This design was run with modified .lib files in place of the original ASAP7 PDK's. Gate delays, capacitances and power were changed (see the excerpt below), so these are not the results of the original ASAP7. The PDK's .lef, .gds and wire RC files are unchanged.

--- src/rtl/txuart_arbiter.sv ---
`timescale 1ns/1ps
`default_nettype none
// ============================================================================
// Module  : txuart_arbiter
// Purpose : round-robin owner of a single txuart, granting whole messages so
//           bytes from different sources never interleave on the serial line.
// Revision: 1.0  initial release
// ============================================================================
module txuart_arbiter #(
    parameter int NREQ       = 4,
    parameter int GAP_CYCLES = 16,
    parameter int MAX_HOLD   = 1024
) (
    input  logic                i_clk,
    input  logic                i_reset_n,
    input  logic [NREQ-1:0]     i_req,
    input  logic [NREQ-1:0]     i_stb,
    input  logic [8*NREQ-1:0]   i_data,
    input  logic [NREQ-1:0]     i_last,
    output logic [NREQ-1:0]     o_busy,
    output logic [NREQ-1:0]     o_grant,
    output logic                o_tx_stb,
    output logic [7:0]          o_tx_data,
    input  logic                i_tx_busy
);

    localparam int PTR_W  = (NREQ > 1) ? $clog2(NREQ) : 1;
    localparam int HOLD_W = (MAX_HOLD > 1) ? $clog2(MAX_HOLD) : 1;
    localparam int GAP_W  = (GAP_CYCLES > 0) ? $clog2(GAP_CYCLES + 1) : 1;

    localparam logic [1:0] c_idle  = 2'd0;
    localparam logic [1:0] c_grant = 2'd1;
    localparam logic [1:0] c_drain = 2'd2;
    localparam logic [1:0] c_gap   = 2'd3;

    localparam logic [HOLD_W-1:0] c_hold_last = HOLD_W'(MAX_HOLD - 1);
    localparam logic [GAP_W-1:0]  c_gap_load  = GAP_W'(GAP_CYCLES);

    logic [1:0]        r_state;
    logic [1:0]        w_state_nxt;
    logic [PTR_W-1:0]  r_owner;
    logic [PTR_W-1:0]  r_rr_ptr;
    logic [PTR_W-1:0]  w_win_idx;
    logic              w_win_found;
    logic [HOLD_W-1:0] r_hold;
    logic [GAP_W-1:0]  r_gap;
    logic              w_accept;

    function automatic logic [PTR_W-1:0] f_wrap(input logic [PTR_W-1:0] base, input int off);
        int s;
        s = int'(base) + off;
        if (s >= NREQ) s = s - NREQ;
        return s[PTR_W-1:0];
    endfunction

    assign w_accept = (r_state == c_grant) && i_stb[r_owner] && !i_tx_busy;

    // Scan downward so the smallest offset from the pointer is written last and wins.
    always_comb begin
        w_win_found = 1'b0;
        w_win_idx   = '0;
        for (int i = NREQ - 1; i >= 0; i--) begin
            if (i_req[f_wrap(r_rr_ptr, i)]) begin
                w_win_found = 1'b1;
                w_win_idx   = f_wrap(r_rr_ptr, i);
            end
        end
    end

    always_ff @(posedge i_clk or negedge i_reset_n) begin
        if (!i_reset_n) begin
            r_state  <= c_idle;
            r_owner  <= '0;
            r_rr_ptr <= '0;
            r_hold   <= '0;
            r_gap    <= '0;
        end else begin
            r_state <= w_state_nxt;
            if (r_state == c_idle && w_win_found) begin
                r_owner  <= w_win_idx;
                r_rr_ptr <= f_wrap(w_win_idx, 1);
            end
            if (r_state != c_grant || w_accept)
                r_hold <= '0;
            else if (r_hold != c_hold_last)
                r_hold <= r_hold + HOLD_W'(1);
            if (r_state == c_drain)
                r_gap <= c_gap_load;
            else if (r_state == c_gap && r_gap != '0)
                r_gap <= r_gap - GAP_W'(1);
        end
    end

    always_comb begin
        w_state_nxt = r_state;
        case (r_state)
            c_idle:  if (w_win_found) w_state_nxt = c_grant;
            c_grant: begin
                // An accept always beats abandon and watchdog in the same clock.
                if (w_accept) begin
                    if (i_last[r_owner]) w_state_nxt = c_drain;
                end else if (!i_req[r_owner] || r_hold == c_hold_last) begin
                    w_state_nxt = c_drain;
                end
            end
            c_drain: if (!i_tx_busy) w_state_nxt = (GAP_CYCLES > 0) ? c_gap : c_idle;
            c_gap:   if (r_gap <= GAP_W'(1)) w_state_nxt = c_idle;
            default: w_state_nxt = c_idle;
        endcase
    end

    always_comb begin
        o_grant   = '0;
        o_tx_stb  = 1'b0;
        o_tx_data = '0;
        o_busy    = '1;
        if (r_state == c_grant) begin
            o_grant[r_owner] = 1'b1;
            o_tx_stb         = i_stb[r_owner];
            o_tx_data        = i_data[8*r_owner +: 8];
            o_busy[r_owner]  = i_tx_busy;
        end
    end

endmodule
`default_nettype wire

--- config.mk ---
export PLATFORM = asap7
export DESIGN_NAME = txuart_arbiter
export DESIGN_NICKNAME = d
export VERILOG_FILES = /design/src/rtl/txuart_arbiter.sv
export SDC_FILE = /design/constraint.sdc
export NUM_CORES = 1
export LEC_CHECK = 0
export BUFFER_PORTS_ARGS = -buffer_cell BUFx3_ASAP7_75t_R
export CORE_MARGIN = 1.5
export CORE_UTILIZATION = 50
export CORNER = TC
export DETAILED_ROUTE_END_ITERATION = 16
export GPL_TIMING_DRIVEN = 0
export MAX_ROUTING_LAYER = M5
export PLACE_DENSITY_LB_ADDON = 0.15
export SYNTH_ARGS = -nofsm -noshare
export SYNTH_HDL_FRONTEND = slang
export SYNTH_SLANG_ARGS = --single-unit
export TC_NLDM_LIB_FILES = /design/modified/asap7sc7p5t_AO_RVT_TT_nldm_211120.lib /design/modified/asap7sc7p5t_INVBUF_RVT_TT_nldm_220122.lib /design/modified/asap7sc7p5t_OA_RVT_TT_nldm_211120.lib /design/modified/asap7sc7p5t_SIMPLE_RVT_TT_nldm_211120.lib /design/modified/asap7sc7p5t_SEQ_RVT_TT_nldm_220123.lib
--- constraint.sdc ---
# times in ps, capacitances in fF
create_clock -name i_clk -period 450 [get_ports i_clk]
set_input_delay 45 -clock i_clk [delete_from_list [all_inputs] [get_ports i_clk]]
set_output_delay 45 -clock i_clk [all_outputs]
set_load 1 [all_outputs]
--- asap7_excerpts/config.mk ---
# Excerpt of asap7/config.mk
# A value set with ?= is a default, which the design's own settings replace.
export DONT_USE_CELLS          = *x1p*_ASAP7* *xp*_ASAP7*
export DONT_USE_CELLS          += SDF* ICG*
export PLACE_DENSITY ?= 0.60
export MIN_ROUTING_LAYER       ?= M2
export MIN_CLK_ROUTING_LAYER   ?= M4
export MAX_ROUTING_LAYER       ?= M7
--- asap7_excerpts/tech.lef ---
# Excerpt of asap7/lef/asap7_tech_1x_201209.lef
LAYER M1
  TYPE ROUTING ;
  DIRECTION VERTICAL ;
  PITCH 0.036 ;
  WIDTH 0.018 ;
END M1
LAYER M2
  TYPE ROUTING ;
  DIRECTION HORIZONTAL ;
  WIDTH 0.018 ;
  PITCH 0.045 0.036 ;
END M2
LAYER M3
  TYPE ROUTING ;
  DIRECTION VERTICAL ;
  PITCH 0.036 ;
  WIDTH 0.018 ;
END M3
LAYER M4
  TYPE ROUTING ;
  DIRECTION HORIZONTAL ;
  PITCH 0.048 ;
  WIDTH 0.024 ;
END M4
LAYER M5
  TYPE ROUTING ;
  DIRECTION VERTICAL ;
  PITCH 0.048 ;
  WIDTH 0.024 ;
END M5
LAYER M6
  TYPE ROUTING ;
  DIRECTION HORIZONTAL ;
  PITCH 0.064 ;
  WIDTH 0.032 ;
END M6
LAYER M7
  TYPE ROUTING ;
  DIRECTION VERTICAL ;
  PITCH 0.064 ;
  WIDTH 0.032 ;
  TYPE ROUTING ;
  DIRECTION VERTICAL ;
END M7
# Excerpt of asap7/lef/asap7sc7p5t_28_R_1x_220121a.lef
SITE asap7sc7p5t
  CLASS CORE ;
  SIZE 0.054 BY 0.270 ;
END asap7sc7p5t
--- asap7_excerpts/setRC.tcl ---
# Excerpt of asap7/setRC.tcl
# Resistance in kohm and capacitance in fF, per um of wire. Final timing uses extracted values instead.
set_layer_rc -layer M2 -resistance 4.62311E-02 -capacitance 1.84542E-01
set_layer_rc -layer M3 -resistance 3.63251E-02 -capacitance 1.53955E-01
set_layer_rc -layer M4 -resistance 2.03083E-02 -capacitance 1.89434E-01
set_layer_rc -layer M5 -resistance 1.93005E-02 -capacitance 1.71593E-01
set_layer_rc -layer M6 -resistance 1.18619E-02 -capacitance 1.76146E-01
set_layer_rc -layer M7 -resistance 1.25311E-02 -capacitance 1.47030E-01
set_wire_rc -signal -resistance 3.23151E-02 -capacitance 1.73323E-01
set_wire_rc -clock -resistance 5.13971E-02 -capacitance 1.44549E-01
--- asap7_excerpts/modified/cells.lib ---
/* modified .lib: these are not the original PDK's values */
/* An excerpt, not the whole library; the values are the modified ones that the flow read. Cells:
   for some kinds of gate, the type with the most total area after synthesis of run 1. It also
   covers part of the worst setup path after synthesis of run 1. Some of that path's arcs have their
   delay table, with only the index points near the path's slews and loads. Of an arc's conditions,
   only those that set its delay on the path are kept. The other tables are samples, cut to their
   first index points. Units and nominal conditions, the same in each file, are given once.
   Everything else is left out. */
/* /design/modified/asap7sc7p5t_AO_RVT_TT_nldm_211120.lib (modified) */
library (asap7sc7p5t_AO_RVT_TT_nldm_211120) {
  delay_model : table_lookup;
  capacitive_load_unit (1,ff);
  leakage_power_unit : "1pW";
  time_unit : "1ps";
  voltage_unit : "1V";
  input_threshold_pct_fall : 50;
  input_threshold_pct_rise : 50;
  nom_voltage : 0.7;
  output_threshold_pct_fall : 50;
  output_threshold_pct_rise : 50;
  slew_lower_threshold_pct_fall : 10;
  slew_lower_threshold_pct_rise : 10;
  slew_upper_threshold_pct_fall : 90;
  slew_upper_threshold_pct_rise : 90;
  lu_table_template (delay_template_7x7_x1) {
    variable_1 : input_net_transition;
    variable_2 : total_output_net_capacitance;
  }
  cell (AO21x1_ASAP7_75t_R) {
    area : 0.08748;
    leakage_power () {
      value : 54.5999;
    }
    pin (Y) {
      direction : output;
      function : "(A1 * A2) + (B)";
      timing () {
        related_pin : "B";
        timing_sense : positive_unate;
        timing_type : combinational;
        when : "(!A1 * A2)";
        cell_fall (delay_template_7x7_x1) {
          index_1 ("5, 10");
          index_2 ("0.72, 1.44");
          values ( \
            "20.81, 23.8612", \
            "22.0584, 25.1099" \
          );
        }
      }
    }
    pin (A1) {
      direction : input;
      capacitance : 0.422579;
    }
    pin (A2) {
      direction : input;
      capacitance : 0.433215;
    }
    pin (B) {
      direction : input;
      capacitance : 0.43376;
    }
  }
}
/* /design/modified/asap7sc7p5t_INVBUF_RVT_TT_nldm_220122.lib (modified) */
library (asap7sc7p5t_INVBUF_RVT_TT_nldm_211120) {
  lu_table_template (delay_template_7x7_x1) {
    variable_1 : input_net_transition;
    variable_2 : total_output_net_capacitance;
  }
  cell (BUFx2_ASAP7_75t_R) {
    area : 0.0729;
    leakage_power () {
      value : 57.2989;
    }
    pin (Y) {
      direction : output;
      function : "A";
      timing () {
        related_pin : "A";
        timing_sense : positive_unate;
        timing_type : combinational;
        cell_fall (delay_template_7x7_x1) {
          index_1 ("10, 20, 40");
          index_2 ("1.44, 2.88");
          values ( \
            "32.4484, 37.3918", \
            "38.3732, 43.1788", \
            "48.7368, 53.8088" \
          );
        }
      }
    }
    pin (A) {
      direction : input;
      capacitance : 0.400709;
    }
  }
  cell (BUFx3_ASAP7_75t_R) {
    area : 0.08748;
    pin (Y) {
      direction : output;
      function : "A";
      timing () {
        related_pin : "A";
        timing_sense : positive_unate;
        timing_type : combinational;
        cell_fall (delay_template_7x7_x1) {
          index_1 ("10, 20");
          index_2 ("2.88, 5.76");
          values ( \
            "33.1119, 39.161", \
            "39.0206, 45.0362" \
          );
        }
      }
    }
    pin (A) {
      direction : input;
      capacitance : 0.472193;
    }
  }
  cell (INVx1_ASAP7_75t_R) {
    area : 0.04374;
    leakage_power () {
      value : 29.1605;
    }
    pin (Y) {
      direction : output;
      function : "!A";
      timing () {
        related_pin : "A";
        timing_sense : negative_unate;
        timing_type : combinational;
        cell_rise (delay_template_7x7_x1) {
          index_1 ("5, 10, 20");
          index_2 ("0.72, 1.44");
          values ( \
            "8.70301, 12.4", \
            "10.9612, 14.636", \
            "14.6074, 19.2384" \
          );
        }
      }
    }
    pin (A) {
      direction : input;
      capacitance : 0.508341;
    }
  }
}
/* /design/modified/asap7sc7p5t_OA_RVT_TT_nldm_211120.lib (modified) */
library (asap7sc7p5t_OA_RVT_TT_nldm_211120) {
  lu_table_template (delay_template_7x7_x1) {
    variable_1 : input_net_transition;
    variable_2 : total_output_net_capacitance;
  }
  power_lut_template (power_template_7x7_x1) {
    variable_1 : input_transition_time;
    variable_2 : total_output_net_capacitance;
  }
  cell (OA211x2_ASAP7_75t_R) {
    area : 0.11664;
    leakage_power () {
      value : 112.497;
    }
    pin (Y) {
      direction : output;
      function : "(A1 * B * C) + (A2 * B * C)";
      timing () {
        related_pin : "A2";
        timing_sense : positive_unate;
        timing_type : combinational;
        cell_fall (delay_template_7x7_x1) {
          index_1 ("5, 10");
          index_2 ("1.44, 2.88");
          values ( \
            "30.2955, 34.1071", \
            "31.5715, 35.3718" \
          );
        }
      }
      internal_power () {
        related_pin : "C";
        when : "(!A1 * A2 * B)";
        rise_power (power_template_7x7_x1) {
          index_1 ("5, 10");
          index_2 ("1.44, 2.88");
          values ( \
            "0.324763, 0.33543", \
            "0.321361, 0.332269" \
          );
        }
      }
    }
    pin (A1) {
      direction : input;
      capacitance : 0.419759;
    }
    pin (A2) {
      direction : input;
      capacitance : 0.444541;
    }
    pin (B) {
      direction : input;
      capacitance : 0.338678;
    }
    pin (C) {
      direction : input;
      capacitance : 0.34783;
    }
  }
}
/* /design/modified/asap7sc7p5t_SIMPLE_RVT_TT_nldm_211120.lib (modified) */
library (asap7sc7p5t_SIMPLE_RVT_TT_nldm_211120) {
  lu_table_template (delay_template_7x7_x1) {
    variable_1 : input_net_transition;
    variable_2 : total_output_net_capacitance;
  }
  power_lut_template (power_template_7x7_x1) {
    variable_1 : input_transition_time;
    variable_2 : total_output_net_capacitance;
  }
  cell (AND2x2_ASAP7_75t_R) {
    area : 0.08748;
    leakage_power () {
      value : 85.378;
    }
    pin (Y) {
      direction : output;
      function : "(A * B)";
      timing () {
        related_pin : "A";
        timing_sense : positive_unate;
        timing_type : combinational;
        cell_fall (delay_template_7x7_x1) {
          index_1 ("10, 20, 40");
          index_2 ("1.44, 2.88, 5.76");
          values ( \
            "26.5045, 30.4435, 36.8381", \
            "31.0119, 34.8084, 41.2464", \
            "39.1134, 43.0193, 49.5205" \
          );
        }
      }
      internal_power () {
        related_pin : "B";
        rise_power (power_template_7x7_x1) {
          index_1 ("5, 10, 20");
          index_2 ("1.44, 2.88");
          values ( \
            "0.28891, 0.30199", \
            "0.28333, 0.296266", \
            "0.273278, 0.280785" \
          );
        }
      }
    }
    pin (A) {
      direction : input;
      capacitance : 0.454326;
    }
    pin (B) {
      direction : input;
      capacitance : 0.494743;
    }
  }
  cell (NAND2x1_ASAP7_75t_R) {
    area : 0.08748;
    leakage_power () {
      value : 41.056;
    }
    pin (Y) {
      direction : output;
      function : "(!A) + (!B)";
      timing () {
        related_pin : "A";
        timing_sense : negative_unate;
        timing_type : combinational;
        cell_rise (delay_template_7x7_x1) {
          index_1 ("5, 10, 20");
          index_2 ("0.72, 1.44");
          values ( \
            "11.7261, 15.0757", \
            "13.6645, 17.124", \
            "17.7983, 21.1926" \
          );
        }
      }
    }
    pin (A) {
      direction : input;
      capacitance : 0.81195;
    }
    pin (B) {
      direction : input;
      capacitance : 0.812071;
    }
  }
  cell (NOR2x1_ASAP7_75t_R) {
    area : 0.08748;
    leakage_power () {
      value : 36.9283;
    }
    pin (Y) {
      direction : output;
      function : "(!A * !B)";
      timing () {
        related_pin : "A";
        timing_sense : negative_unate;
        timing_type : combinational;
        cell_rise (delay_template_7x7_x1) {
          index_1 ("5, 10, 20");
          index_2 ("0.72, 1.44");
          values ( \
            "9.59102, 12.4904", \
            "11.1448, 14.0671", \
            "13.6119, 16.8636" \
          );
        }
      }
    }
    pin (A) {
      direction : input;
      capacitance : 0.901224;
    }
    pin (B) {
      direction : input;
      capacitance : 0.915462;
    }
  }
  cell (OR2x2_ASAP7_75t_R) {
    area : 0.08748;
    leakage_power () {
      value : 100.625;
    }
    pin (Y) {
      direction : output;
      function : "(A) + (B)";
      timing () {
        related_pin : "A";
        timing_sense : positive_unate;
        timing_type : combinational;
        cell_rise (delay_template_7x7_x1) {
          index_1 ("5, 10, 20");
          index_2 ("1.44, 2.88, 5.76");
          values ( \
            "19.2508, 22.761, 29.0404", \
            "21.0864, 24.6132, 30.8955", \
            "24.59, 28.0713, 34.351" \
          );
        }
      }
    }
    pin (A) {
      direction : input;
      capacitance : 0.364836;
    }
    pin (B) {
      direction : input;
      capacitance : 0.37495;
    }
  }
  cell (TIEHIx1_ASAP7_75t_R) {
    area : 0.04374;
    leakage_power () {
      value : 0.47349;
    }
    pin (H) {
      direction : output;
      function : "1";
    }
  }
  cell (XOR2x2_ASAP7_75t_R) {
    area : 0.16038;
    leakage_power () {
      value : 167.506;
    }
    pin (Y) {
      direction : output;
      function : "(A * !B) + (!A * B)";
      timing () {
        related_pin : "A";
        timing_sense : positive_unate;
        timing_type : combinational;
        when : "!B";
        cell_rise (delay_template_7x7_x1) {
          index_1 ("5, 10, 20");
          index_2 ("1.44, 2.88");
          values ( \
            "24.4132, 28.5535", \
            "25.6916, 29.8292", \
            "28.0622, 32.1804" \
          );
        }
      }
    }
    pin (A) {
      direction : input;
      capacitance : 0.644586;
    }
    pin (B) {
      direction : input;
      capacitance : 0.680422;
    }
  }
}
/* /design/modified/asap7sc7p5t_SEQ_RVT_TT_nldm_220123.lib (modified) */
library (asap7sc7p5t_SEQ_RVT_TT_nldm_220123) {
  lu_table_template (delay_template_7x7) {
    variable_1 : input_net_transition;
    variable_2 : total_output_net_capacitance;
  }
  power_lut_template (passive_power_template_7x1) {
    variable_1 : input_transition_time;
  }
  cell (DFFASRHQNx1_ASAP7_75t_R) {
    area : 0.37908;
    leakage_power () {
      value : 106.765;
    }
    pin (QN) {
      direction : output;
      function : "IQN";
      timing () {
        related_pin : "CLK";
        timing_sense : non_unate;
        timing_type : rising_edge;
        cell_fall (delay_template_7x7) {
          index_1 ("5, 10");
          index_2 ("0.72, 1.44, 2.88");
          values ( \
            "50.2236, 55.8077, 64.5275", \
            "51.8667, 57.4636, 66.1876" \
          );
        }
      }
    }
    pin (CLK) {
      direction : input;
      capacitance : 0.425867;
      internal_power () {
        when : "(!D * !RESETN * !SETN * !QN)";
        rise_power (passive_power_template_7x1) {
          index_1 ("5, 10, 20");
          values ( \
            "0.416542, 0.412008, 0.404396" \
          );
        }
      }
    }
    pin (D) {
      direction : input;
      capacitance : 0.516745;
    }
    pin (RESETN) {
      direction : input;
      capacitance : 0.680607;
    }
    pin (SETN) {
      direction : input;
      capacitance : 0.993094;
    }
    ff (IQN,IQNN) {
      clear : "!SETN";
      clocked_on : "CLK";
      next_state : "!D";
      preset : "!RESETN";
    }
  }
}
# results with the modified .lib
== Yosys cells after proc, flatten, opt, wreduce, memory -nomap -nowiden ==
Cells that the tools add are included.

* Register bits after elaboration: 21
* Input port bits: 47
* Word-level logic and storage cells: 100

* $add $sub $neg: 11
* Magnitude comparators: 12
* Eq/ne operators: 11
* Shift operators: 1
* Multiplexer cells: 44
* Bitwise operators: 2
* Reduce and logical (&&, ||, !) cells: 14

{| class="wikitable"
|+ Operator list
! cell !! number
|-
| $shiftx A32 B6 Y8 || 1
|-
| $mux W2 || 15
|-
| $mux W10 || 2
|-
| $lt A2 B3 Y1 const B || 5
|-
| $bmux W1 S2 || 7
|-
| $mux W1 || 13
|-
| $ge A3 B3 Y1 const B || 4
|-
| $add A10 B1 Y10 const B || 1
|-
| $eq A10 B10 Y1 const B || 1
|-
| $mux W5 || 2
|-
| $ne A10 B10 Y1 const B || 1
|-
| $sub A2 B1 Y2 const B || 5
|-
| $mux W4 || 2
|-
| $mux W8 || 1
|-
| $pmux W2 S4 || 1
|-
| $add A2 B1 Y3 const B || 2
|-
| $add A2 B2 Y3 const B || 2
|-
| $ne A3 B2 Y1 const B || 2
|-
| $le A5 B1 Y1 const B || 1
|-
| $logic_and A1 B1 Y1 || 5
|-
| $reduce_and A5 Y1 || 1
|-
| $reduce_bool A5 Y1 || 1
|-
| $sub A5 B1 Y5 const B || 1
|-
| $eq A2 B2 Y1 const B || 2
|-
| other kinds (12) || 17
|}

== Logic depth before layout (Yosys ltp) ==
Gate-level depths: netlist of run 1.

* Depth after elaboration: 12
* Gate-level depth with buffers: 8
* Depth with buffers taken out: 6

== Worst setup path before layout of run 1 ==
OpenSTA, ideal clock, no wires.

* Path type: register to output
* Start point: register r_owner[1]
* End point: output port o_tx_data[2]
* Arrival: 277.2 ps
* Data required time: 405.0 ps
* Slack: 127.8 ps
* Stages on the path, launching flop included: 8
* Path buffers: 4
* Cell sequence: DFFASRHQNx1 BUFx6f BUFx6f BUFx3 AND2x2 AO21x1 OA211x2 BUFx2

* Word-level cells in the longest chain between the ends: 2

{| class="wikitable"
|+ RTL lines
! element !! line !! source
|-
| start: declaration || 41 || <nowiki>logic [PTR_W-1:0] r_owner;</nowiki>
|-
| start signal: assignment || 80 || <nowiki>r_owner <= w_win_idx;</nowiki>
|-
| $shiftx A32 B6 Y8 || 120 || <nowiki>o_tx_data = i_data[8*r_owner +: 8];</nowiki>
|-
| $mux W8 || 117 || <nowiki>if (r_state == c_grant) begin</nowiki>
|-
| end: declaration || 23 || <nowiki>output logic [7:0] o_tx_data,</nowiki>
|}

Every way passes these cells.

== Worst setup path after layout of run 1 ==
* Start point: register r_owner[1]
* End point: output port o_tx_data[7]

Same word-level chain as after synthesis.

== The excerpt's cells in the synthesized netlist of run 1 ==
{| class="wikitable"
|+ Instances and area
! cell !! number !! total area (um2)
|-
| DFFASRHQNx1 || 21 || 7.961
|-
| AND2x2 || 25 || 2.187
|-
| OA211x2 || 15 || 1.750
|-
| AO21x1 || 19 || 1.662
|-
| BUFx2 || 17 || 1.239
|-
| NAND2x1 || 13 || 1.137
|-
| OR2x2 || 10 || 0.875
|-
| INVx1 || 15 || 0.656
|-
| NOR2x1 || 7 || 0.612
|-
| XOR2x2 || 3 || 0.481
|-
| BUFx3 || 3 || 0.262
|-
| TIEHIx1 || 1 || 0.044
|-
| types not in the excerpt (20) || 63 || 7.203
|-
| total || 212 || 26.069
|}

== Slew, load and delay along the worst setup path after synthesis of run 1 ==
OpenSTA, ideal clock, no wires.

* Path type: register to output
* Launch clock arrival: 0.0 ps

{| class="wikitable"
|+ Arcs
! cell !! arc !! edges !! input slew (ps) !! fanout !! output load (fF) !! cell delay (ps) !! output arrival (ps)
|-
| DFFASRHQNx1 || CLK to QN || rise to fall || 0.0 || 1 || 0.90 || 50.0 || 50.0
|-
| BUFx6f || A to Y || fall to fall || 21.9 || 8 || 4.85 || 37.6 || 87.6
|-
| BUFx6f || A to Y || fall to fall || 16.8 || 10 || 5.60 || 35.8 || 123.4
|-
| BUFx3 || A to Y || fall to fall || 18.0 || 10 || 5.04 || 42.3 || 165.7
|-
| AND2x2 || A to Y || fall to fall || 25.8 || 1 || 0.43 || 30.7 || 196.4
|-
| AO21x1 || B to Y || fall to fall || 8.7 || 1 || 0.44 || 20.6 || 217.0
|-
| OA211x2 || A2 to Y || fall to fall || 8.3 || 1 || 0.40 || 28.4 || 245.4
|-
| BUFx2 || A to Y || fall to fall || 11.5 || 1 || 1.00 || 31.9 || 277.2
|}

* Arrival: 277.2 ps
* Data required time: 405.0 ps
* Slack: 127.8 ps

# results with the modified .lib
==> flow_metrics.tcl, run 1 <==
set metrics [dict create \
    cp_common_cell "BUFx6f" \
    grt_usage 0.0854 \
    skew_ps 8.21 \
    cts_buffer_depth 2 \
    gr-total-overflow 0 \
    r2r_end "r_state[1]" \
    synthArstFlopShare 1.00 \
    fp.coreArea_sq_um 50.4 \
    route.vias.total 2175 \
    powerDensity_nw_per_um2 13100 \
    criticalPathCategory "reg -> out" \
    dp_slack_ps 85.4 \
    reg2reg_setup_slack_ps 77 \
    crit_path_max_incr_delay_ps 65 \
    clock_sinks 21 \
    maxSlewViolCount 0 \
    finalCritPeriodShare 0.971 \
    endpoint_kind "output pin" \
    maxCapViolCount 0 \
    start_util 0.517 \
    wl_um 582 \
    ys_warn_count 1 \
    synthTopCellsByArea "DFFASRHQNx1 31%, AND2x2 8.4%, OA211x2 6.7%, AO21x1 6.4%, BUFx2 4.8%" \
    drt_pre_antenna_iters 3 \
    dieWidth_um 10.2 \
    crit_fanout 16 \
    ys.flop_type "DFFASRHQNx1" \
    tritoncts "done" \
    relSlewSlack 0.701 \
    p_int_mw 0.325 \
    clock_latency_ps 77 \
    synth_cells 212 \
    drc 0 \
    syn_area_per_cell_sq_um 0.123 \
    layout-drive-gt1-share 0.545 \
    place_congestion 0.542 \
    setup_tns_ps 0 \
    p_seq_frac 0.249 \
    ys_ff_latch 21 \
    grt_pass1_wl_um 882 \
    p_clk_frac 0.052 \
    yosysTopAreaCell "DFFASRHQNx1" \
    n_antenna_cell 0 \
    cts_buffers 3 \
    synthTopCellsByCount "25 x AND2x2, 21 x DFFASRHQNx1, 19 x AO21x1" \
    die_area_sq_um 104 \
    fin_crit_ps 437 \
    combPwrFrac 0.699 \
    synth.cell_area_sq_um 26.1 \
    rows 26 \
    wl_per_cell_um 1.64 \
    crit_path_start_kind "flop" \
    cp.required_ps 405 \
    cts_root_buf "BUFx2" \
    critPathSlowestCell "DFFASRHQNx1" \
    path_buf_inv 6 \
    setup_ws_ps 13.2 \
    setup_viol 0 \
    htreeDepth 1 \
    hold_class "in -> async" \
    hpwl_um 469 \
    crit_chain "BUFx6f > BUFx12f > INVx3 > BUFx6f > AO21x1 > OA211x2 > BUFx2 > BUFx3" \
    portBuffers 62 \
    drt-initial-drc-count 54 \
    crit_family "buffers and inverters" \
    critPathArrivalTime_ps 392 \
    yosysSeqAreaShare 0.305 \
    worst_pin_slew_ps 95.7 \
    die_y_um 10.2 \
    power_leakage_nw 15.1 \
    status "complete, no violations" \
    syn_to_final_growth_pct 34.7 \
    power.share.switching 0.296 \
    rsz0062_at_grt "false" \
    grt_max_degree 22 \
    vias_per_cell 6.13 \
    yosysMostFrequentCell "AND2x2" \
    io_pins 64 \
    p_sw_mw 0.136 \
    path_clk_slew_ps 58 \
    synth_top_area_share 0.305 \
    postRouteAntennaNets 0 \
    ir_worst_vdd_mv 2.49 \
    finalHoldViolCount 0 \
    r2r_start "r_owner[1]" \
    ys_types 32 \
    grt_pass1_vias 2034 \
    fmax_mhz 2290 \
    final_nets 351 \
    reg2regPathDepth 10 \
]
-- flip-flops by register name, summed over array words and instances, names as in the netlist --
register,count
r_hold,10
r_state,2
r_rr_ptr,2
r_owner,2
r_gap,5
-- logic make-up (layout without fill, tap and decap cells) --
family | Yosys count | count (layout) | share of synthesized area
XOR/XNOR | 5 | 5 | 0.0313
AND/OR/NAND/NOR | 87 | 87 | 0.310
other | 1 | 21 | 0.00168
AO/OA/AOI/OAI | 57 | 57 | 0.242
flip-flops | 21 | 21 | 0.305
buffers and inverters | 41 | 112 | 0.110
-- power groups by stage --
| stage | Sequential [mW] | Clock (mW) | Combinational, mW |
|---|---|---|---|
| 3_3_place_gp | 0.118 | 0 | 0.300 |
| 6_report | 0.115 | 0.0240 | 0.322 |
| 4_1_cts | 0.115 | 0.0244 | 0.305 |
| 2_1_floorplan | 0.117 | 0 | 0.253 |
| 5_1_grt | 0.116 | 0.0256 | 0.335 |
| 3_5_place_dp | 0.118 | 0 | 0.300 |
-- metal layers --
metal	track usage	vias to the layer above	part of all wire	routed length, um
M1	-	879	-	-
M2	0.142	1121	0.37	218
M3	0.125	131	0.46	267
M4	0.0143	44	0.070	41
M5	0.0404	0	0.093	54
M6	-	0	0	0
M7	-	-	0	0
-- worst reg2reg max path, stage by stage, from the launching register on --
cell and delay, ps:
DFFASRHQNx1 66, BUFx6f 41, BUFx12f 41, BUFx6f 34
BUFx6f 28, NAND2x1 12, OA211x2 26, NOR2x1 11
OA211x2 35, OR4x1 46, AOI221x1 18
-- repair_timing --
action,4_1_cts,5_1_grt
setup buffers,0,4
resized for setup,5,6
endpoints found under the hold margin,21,0
hold buffers,1,0
cloned,0,1
endpoints found under the setup margin,8,8
-- cell type report --
class / instances / area (sq um)
clock buffer: 3 / 0.219
fill: 276 / 15.3
inverter: 17 / 0.787
timing repair buffer: 68 / 6.23
clock inverter: 1 / 0.0729
tie: 21 / 0.919
buffer: 23 / 2.22
sequential: 21 / 7.96
tap: 52 / 1.52
multi-input combinational: 149 / 15.2
-- stage by stage --
| step | instances | hold WS (ps) | power, mW | area (sq um) | util |
|---|---|---|---|---|---|
| finish | 355 | 2.46 | 0.461 | 35.1 | 0.697 |
| global route | 355 | 5.44 | 0.476 | 35.1 | 0.697 |
| CTS | 351 | 4.94 | 0.445 | 34.4 | 0.682 |
| detailed placement | 346 | 53.2 | 0.419 | 33.9 | 0.672 |
| global placement | 346 | 52.7 | 0.418 | 33.9 | 0.672 |
| floorplan | 232 | 24.7 | 0.370 | 26.9 | - |
-- worst max path at each step --
| stage | to | depth (start not counted) | slack (ps) | from |
|---|---|---|---|---|
| finish | o_tx_data[7] | 8 | 13 | r_owner[1] |
| global route | o_tx_data[6] | 8 | 0.7 | r_owner[1] |
| CTS | o_tx_data[6] | 8 | 3 | r_owner[1] |
| detailed placement | o_tx_data[2] | 8 | 85 | r_owner[1] |
| global placement | o_tx_data[2] | 8 | 86 | r_owner[1] |
| floorplan | o_tx_data[2] | 7 | 128 | r_owner[1] |
-- cells in the final DEF, fill, tap and decap left out, types with 2 or more instances in the layout --
cell type	Yosys	routed
AOI221x1	2	2
NOR2x1	7	7
OA211x2	15	15
INVx1	15	15
BUFx3	3	63
AO21x1	19	19
NOR3x1	3	3
BUFx2	17	20
AND5x1	2	2
DFFASRHQNx1	21	21
AND3x1	8	8
OR3x1	8	8
INVx3	0	2
OR4x1	6	6
BUFx6f	4	9
TIEHIx1	1	21
AND2x2	25	25
XOR2x2	3	3
OA21x2	10	10
AND4x1	2	2
OR2x2	10	10
NAND2x1	13	13
OAI21x1	7	7
No activity file was read; power rests on OpenSTA's default activity.
==> inputs of run 2 (changes only) <==
--- a/config.mk
+++ b/config.mk
@@ -12,7 +12,7 @@
 export DETAILED_ROUTE_END_ITERATION = 16
 export GPL_TIMING_DRIVEN = 0
 export MAX_ROUTING_LAYER = M5
-export PLACE_DENSITY_LB_ADDON = 0.15
+export PLACE_DENSITY = 0.85
 export SYNTH_ARGS = -nofsm -noshare
 export SYNTH_HDL_FRONTEND = slang
 export SYNTH_SLANG_ARGS = --single-unit
# results with the modified .lib
==> run 2 against run 1 <==
Worst setup slack worse by 1.2 ps. Non-clock buffer count fell by 1. Flip-flop and latch count is the same. Utilization decreased by 0.058 points. Sequential power barely moved. Cell count is 0.28% lower. Die area is the same. Routed wire length down 1.0%. Sequential share of layout area hardly changed. Clock-buffer cell count stayed put. Via count shrank 1.6%. Hold slack improved by 0.89 ps. Critical endpoint is now o_tx_data[2]. Highest routed layer unchanged.
==> flow_metrics.tcl, run 2 (synthesis gave the netlist of run 1 again) <==
set metrics [dict create \
    htreeDepth 1 \
    cp.required_ps 405 \
    maxCapViolCount 0 \
    drt_pre_antenna_iters 4 \
    largest_reg_flops 10 \
    postRouteAntennaNets 0 \
    portBuffers 62 \
    final_nets 350 \
    cts_buffers 3 \
    powerDensity_nw_per_um2 13100 \
    crit_path_max_incr_delay_ps 65 \
    gr-total-overflow 0 \
    reg2reg_setup_slack_ps 116 \
    fin_area_sq_um 35.1 \
    wl_um 576 \
    final_common_cell "BUFx3" \
    cts_root_buf "BUFx2" \
    setup_tns_ps 0 \
    setup_ws_ps 11.9 \
    hold_class "in -> async" \
    combPwrFrac 0.698 \
    crit_fanout 10 \
    layout-drive-gt1-share 0.543 \
    critPathArrivalTime_ps 393 \
    finalHoldViolCount 0 \
    criticalPathCategory "reg -> out" \
    clock_sinks 21 \
    layout_top_registers "r_hold x10, r_gap x5" \
    crit_chain "BUFx6f > BUFx4f > AND2x2 > AO21x1 > OR2x2 > OA211x2 > BUFx2 > BUFx3" \
    power.share.switching 0.296 \
    place_congestion 0.560 \
    io_pins 64 \
    grt_pass1_wl_um 889 \
    crit_family "buffers and inverters" \
    tritoncts "done" \
    final_cell_mix "63 x BUFx3, 25 x AND2x2, 21 x DFFASRHQNx1, 21 x TIEHIx1, 20 x BUFx2" \
    path_buf_inv 4 \
    grt_usage 0.0879 \
    regMostFlops "r_hold" \
    power_leakage_nw 15.1 \
    relSlewSlack 0.710 \
    r2r_start "r_owner[1]" \
    layout.cells.non_filler 354 \
    setup_viol 0 \
    status "complete, no violations" \
    maxSlewViolCount 0 \
    dieWidth_um 10.2 \
    grt_pass1_vias 2016 \
    n_antenna_cell 0 \
    dp_slack_ps 84.5 \
    drc 0 \
    skew_ps 7.52 \
    r2r_end "r_state[1]" \
    fp.coreArea_sq_um 50.4 \
    endpoint_kind "output pin" \
    fmax_mhz 2280 \
    path_clk_slew_ps 58 \
    p_sw_mw 0.136 \
    die_area_sq_um 104 \
    ir_worst_vdd_mv 2.68 \
    clock_latency_ps 77 \
    syn_to_final_growth_pct 34.6 \
    fin_crit_ps 438 \
    rows 26 \
    route.vias.total 2141 \
    cts_buffer_depth 2 \
    p_int_mw 0.325 \
    finalCritPeriodShare 0.973 \
    reg2regPathDepth 8 \
    critPathSlowestCell "DFFASRHQNx1" \
    fin_util 0.696 \
    drt-initial-drc-count 26 \
    die_y_um 10.2 \
    p_seq_frac 0.249 \
    hpwl_um 476 \
    start_util 0.517 \
    placedCellCount 346 \
    p_clk_frac 0.053 \
    worst_pin_slew_ps 92.9 \
    wl_per_cell_um 1.63 \
    placed_area_sq_um 33.9 \
    crit_path_start_kind "flop" \
    vias_per_cell 6.05 \
    grt_max_degree 22 \
]
[run 2: changes by cell type in the layout (fill, tap and decap cells not counted)]
| cell | previous run | this run |
|---|---|---|
| BUFx6f | 9 | 7 |
| BUFx12f | 1 | 2 |
[run 2: cell type report]
cell class	count	area, sq um
inverter	17	0.787
timing repair buffer	66	5.93
tie	21	0.919
clock inverter	1	0.0729
fill	294	15.3
clock buffer	3	0.219
tap	52	1.52
multi-input combinational	149	15.2
sequential	21	7.96
buffer	24	2.48
[run 2: what timing repair did]
item                                    4_1_cts  5_1_grt
hold buffers                                  1        0
endpoints found under the setup margin        8        8
gates cloned                                  0        1
gates resized for setup                       5        7
setup buffers                                 0        2
hold endpoints to repair                     21        0
[run 2: worst max-delay path by stage]
stage	start	to	slack (ps)	cells past startpoint
4_1_cts	r_owner[1]	o_tx_data[2]	2	8
3_5_place_dp	r_owner[1]	o_tx_data[2]	84	8
5_1_grt	r_owner[1]	o_tx_data[2]	-0.8	8
3_3_place_gp	r_owner[1]	o_tx_data[2]	87	8
2_1_floorplan	r_owner[1]	o_tx_data[2]	128	7
6_report	r_owner[1]	o_tx_data[2]	12	8
[run 2: routing by layer]
metal  GRT usage  routed length [um]  up-vias
M4        0.0183                  38       50
M6             -                   0        0
M7             -                   0        -
M2         0.137                 207     1099
M1             -                   -      877
M3         0.132                 270      115
M5        0.0441                  59        0
[run 2: worst register-to-register path: cells and delay by family (launching register included)]
kind | cells | stage delay, ps
compound gates | 4 | 134
buf+inv | 2 | 69
flops | 1 | 64
simple gates | 2 | 54
[run 2: power groups by stage]
stage,clock network [mW],registers [mW],logic (mW)
6_report,0.0242,0.115,0.322
5_1_grt,0.0258,0.116,0.334
4_1_cts,0.0246,0.116,0.305
3_5_place_dp,0,0.118,0.301
3_3_place_gp,0,0.118,0.298
2_1_floorplan,0,0.117,0.253
[run 2: per-stage QoR]
stage	hold slack, ps	total power [mW]
2_1_floorplan	24.7	0.370
3_3_place_gp	52.4	0.416
3_5_place_dp	53.3	0.419
4_1_cts	4.77	0.445
5_1_grt	3.93	0.476
6_report	3.36	0.461
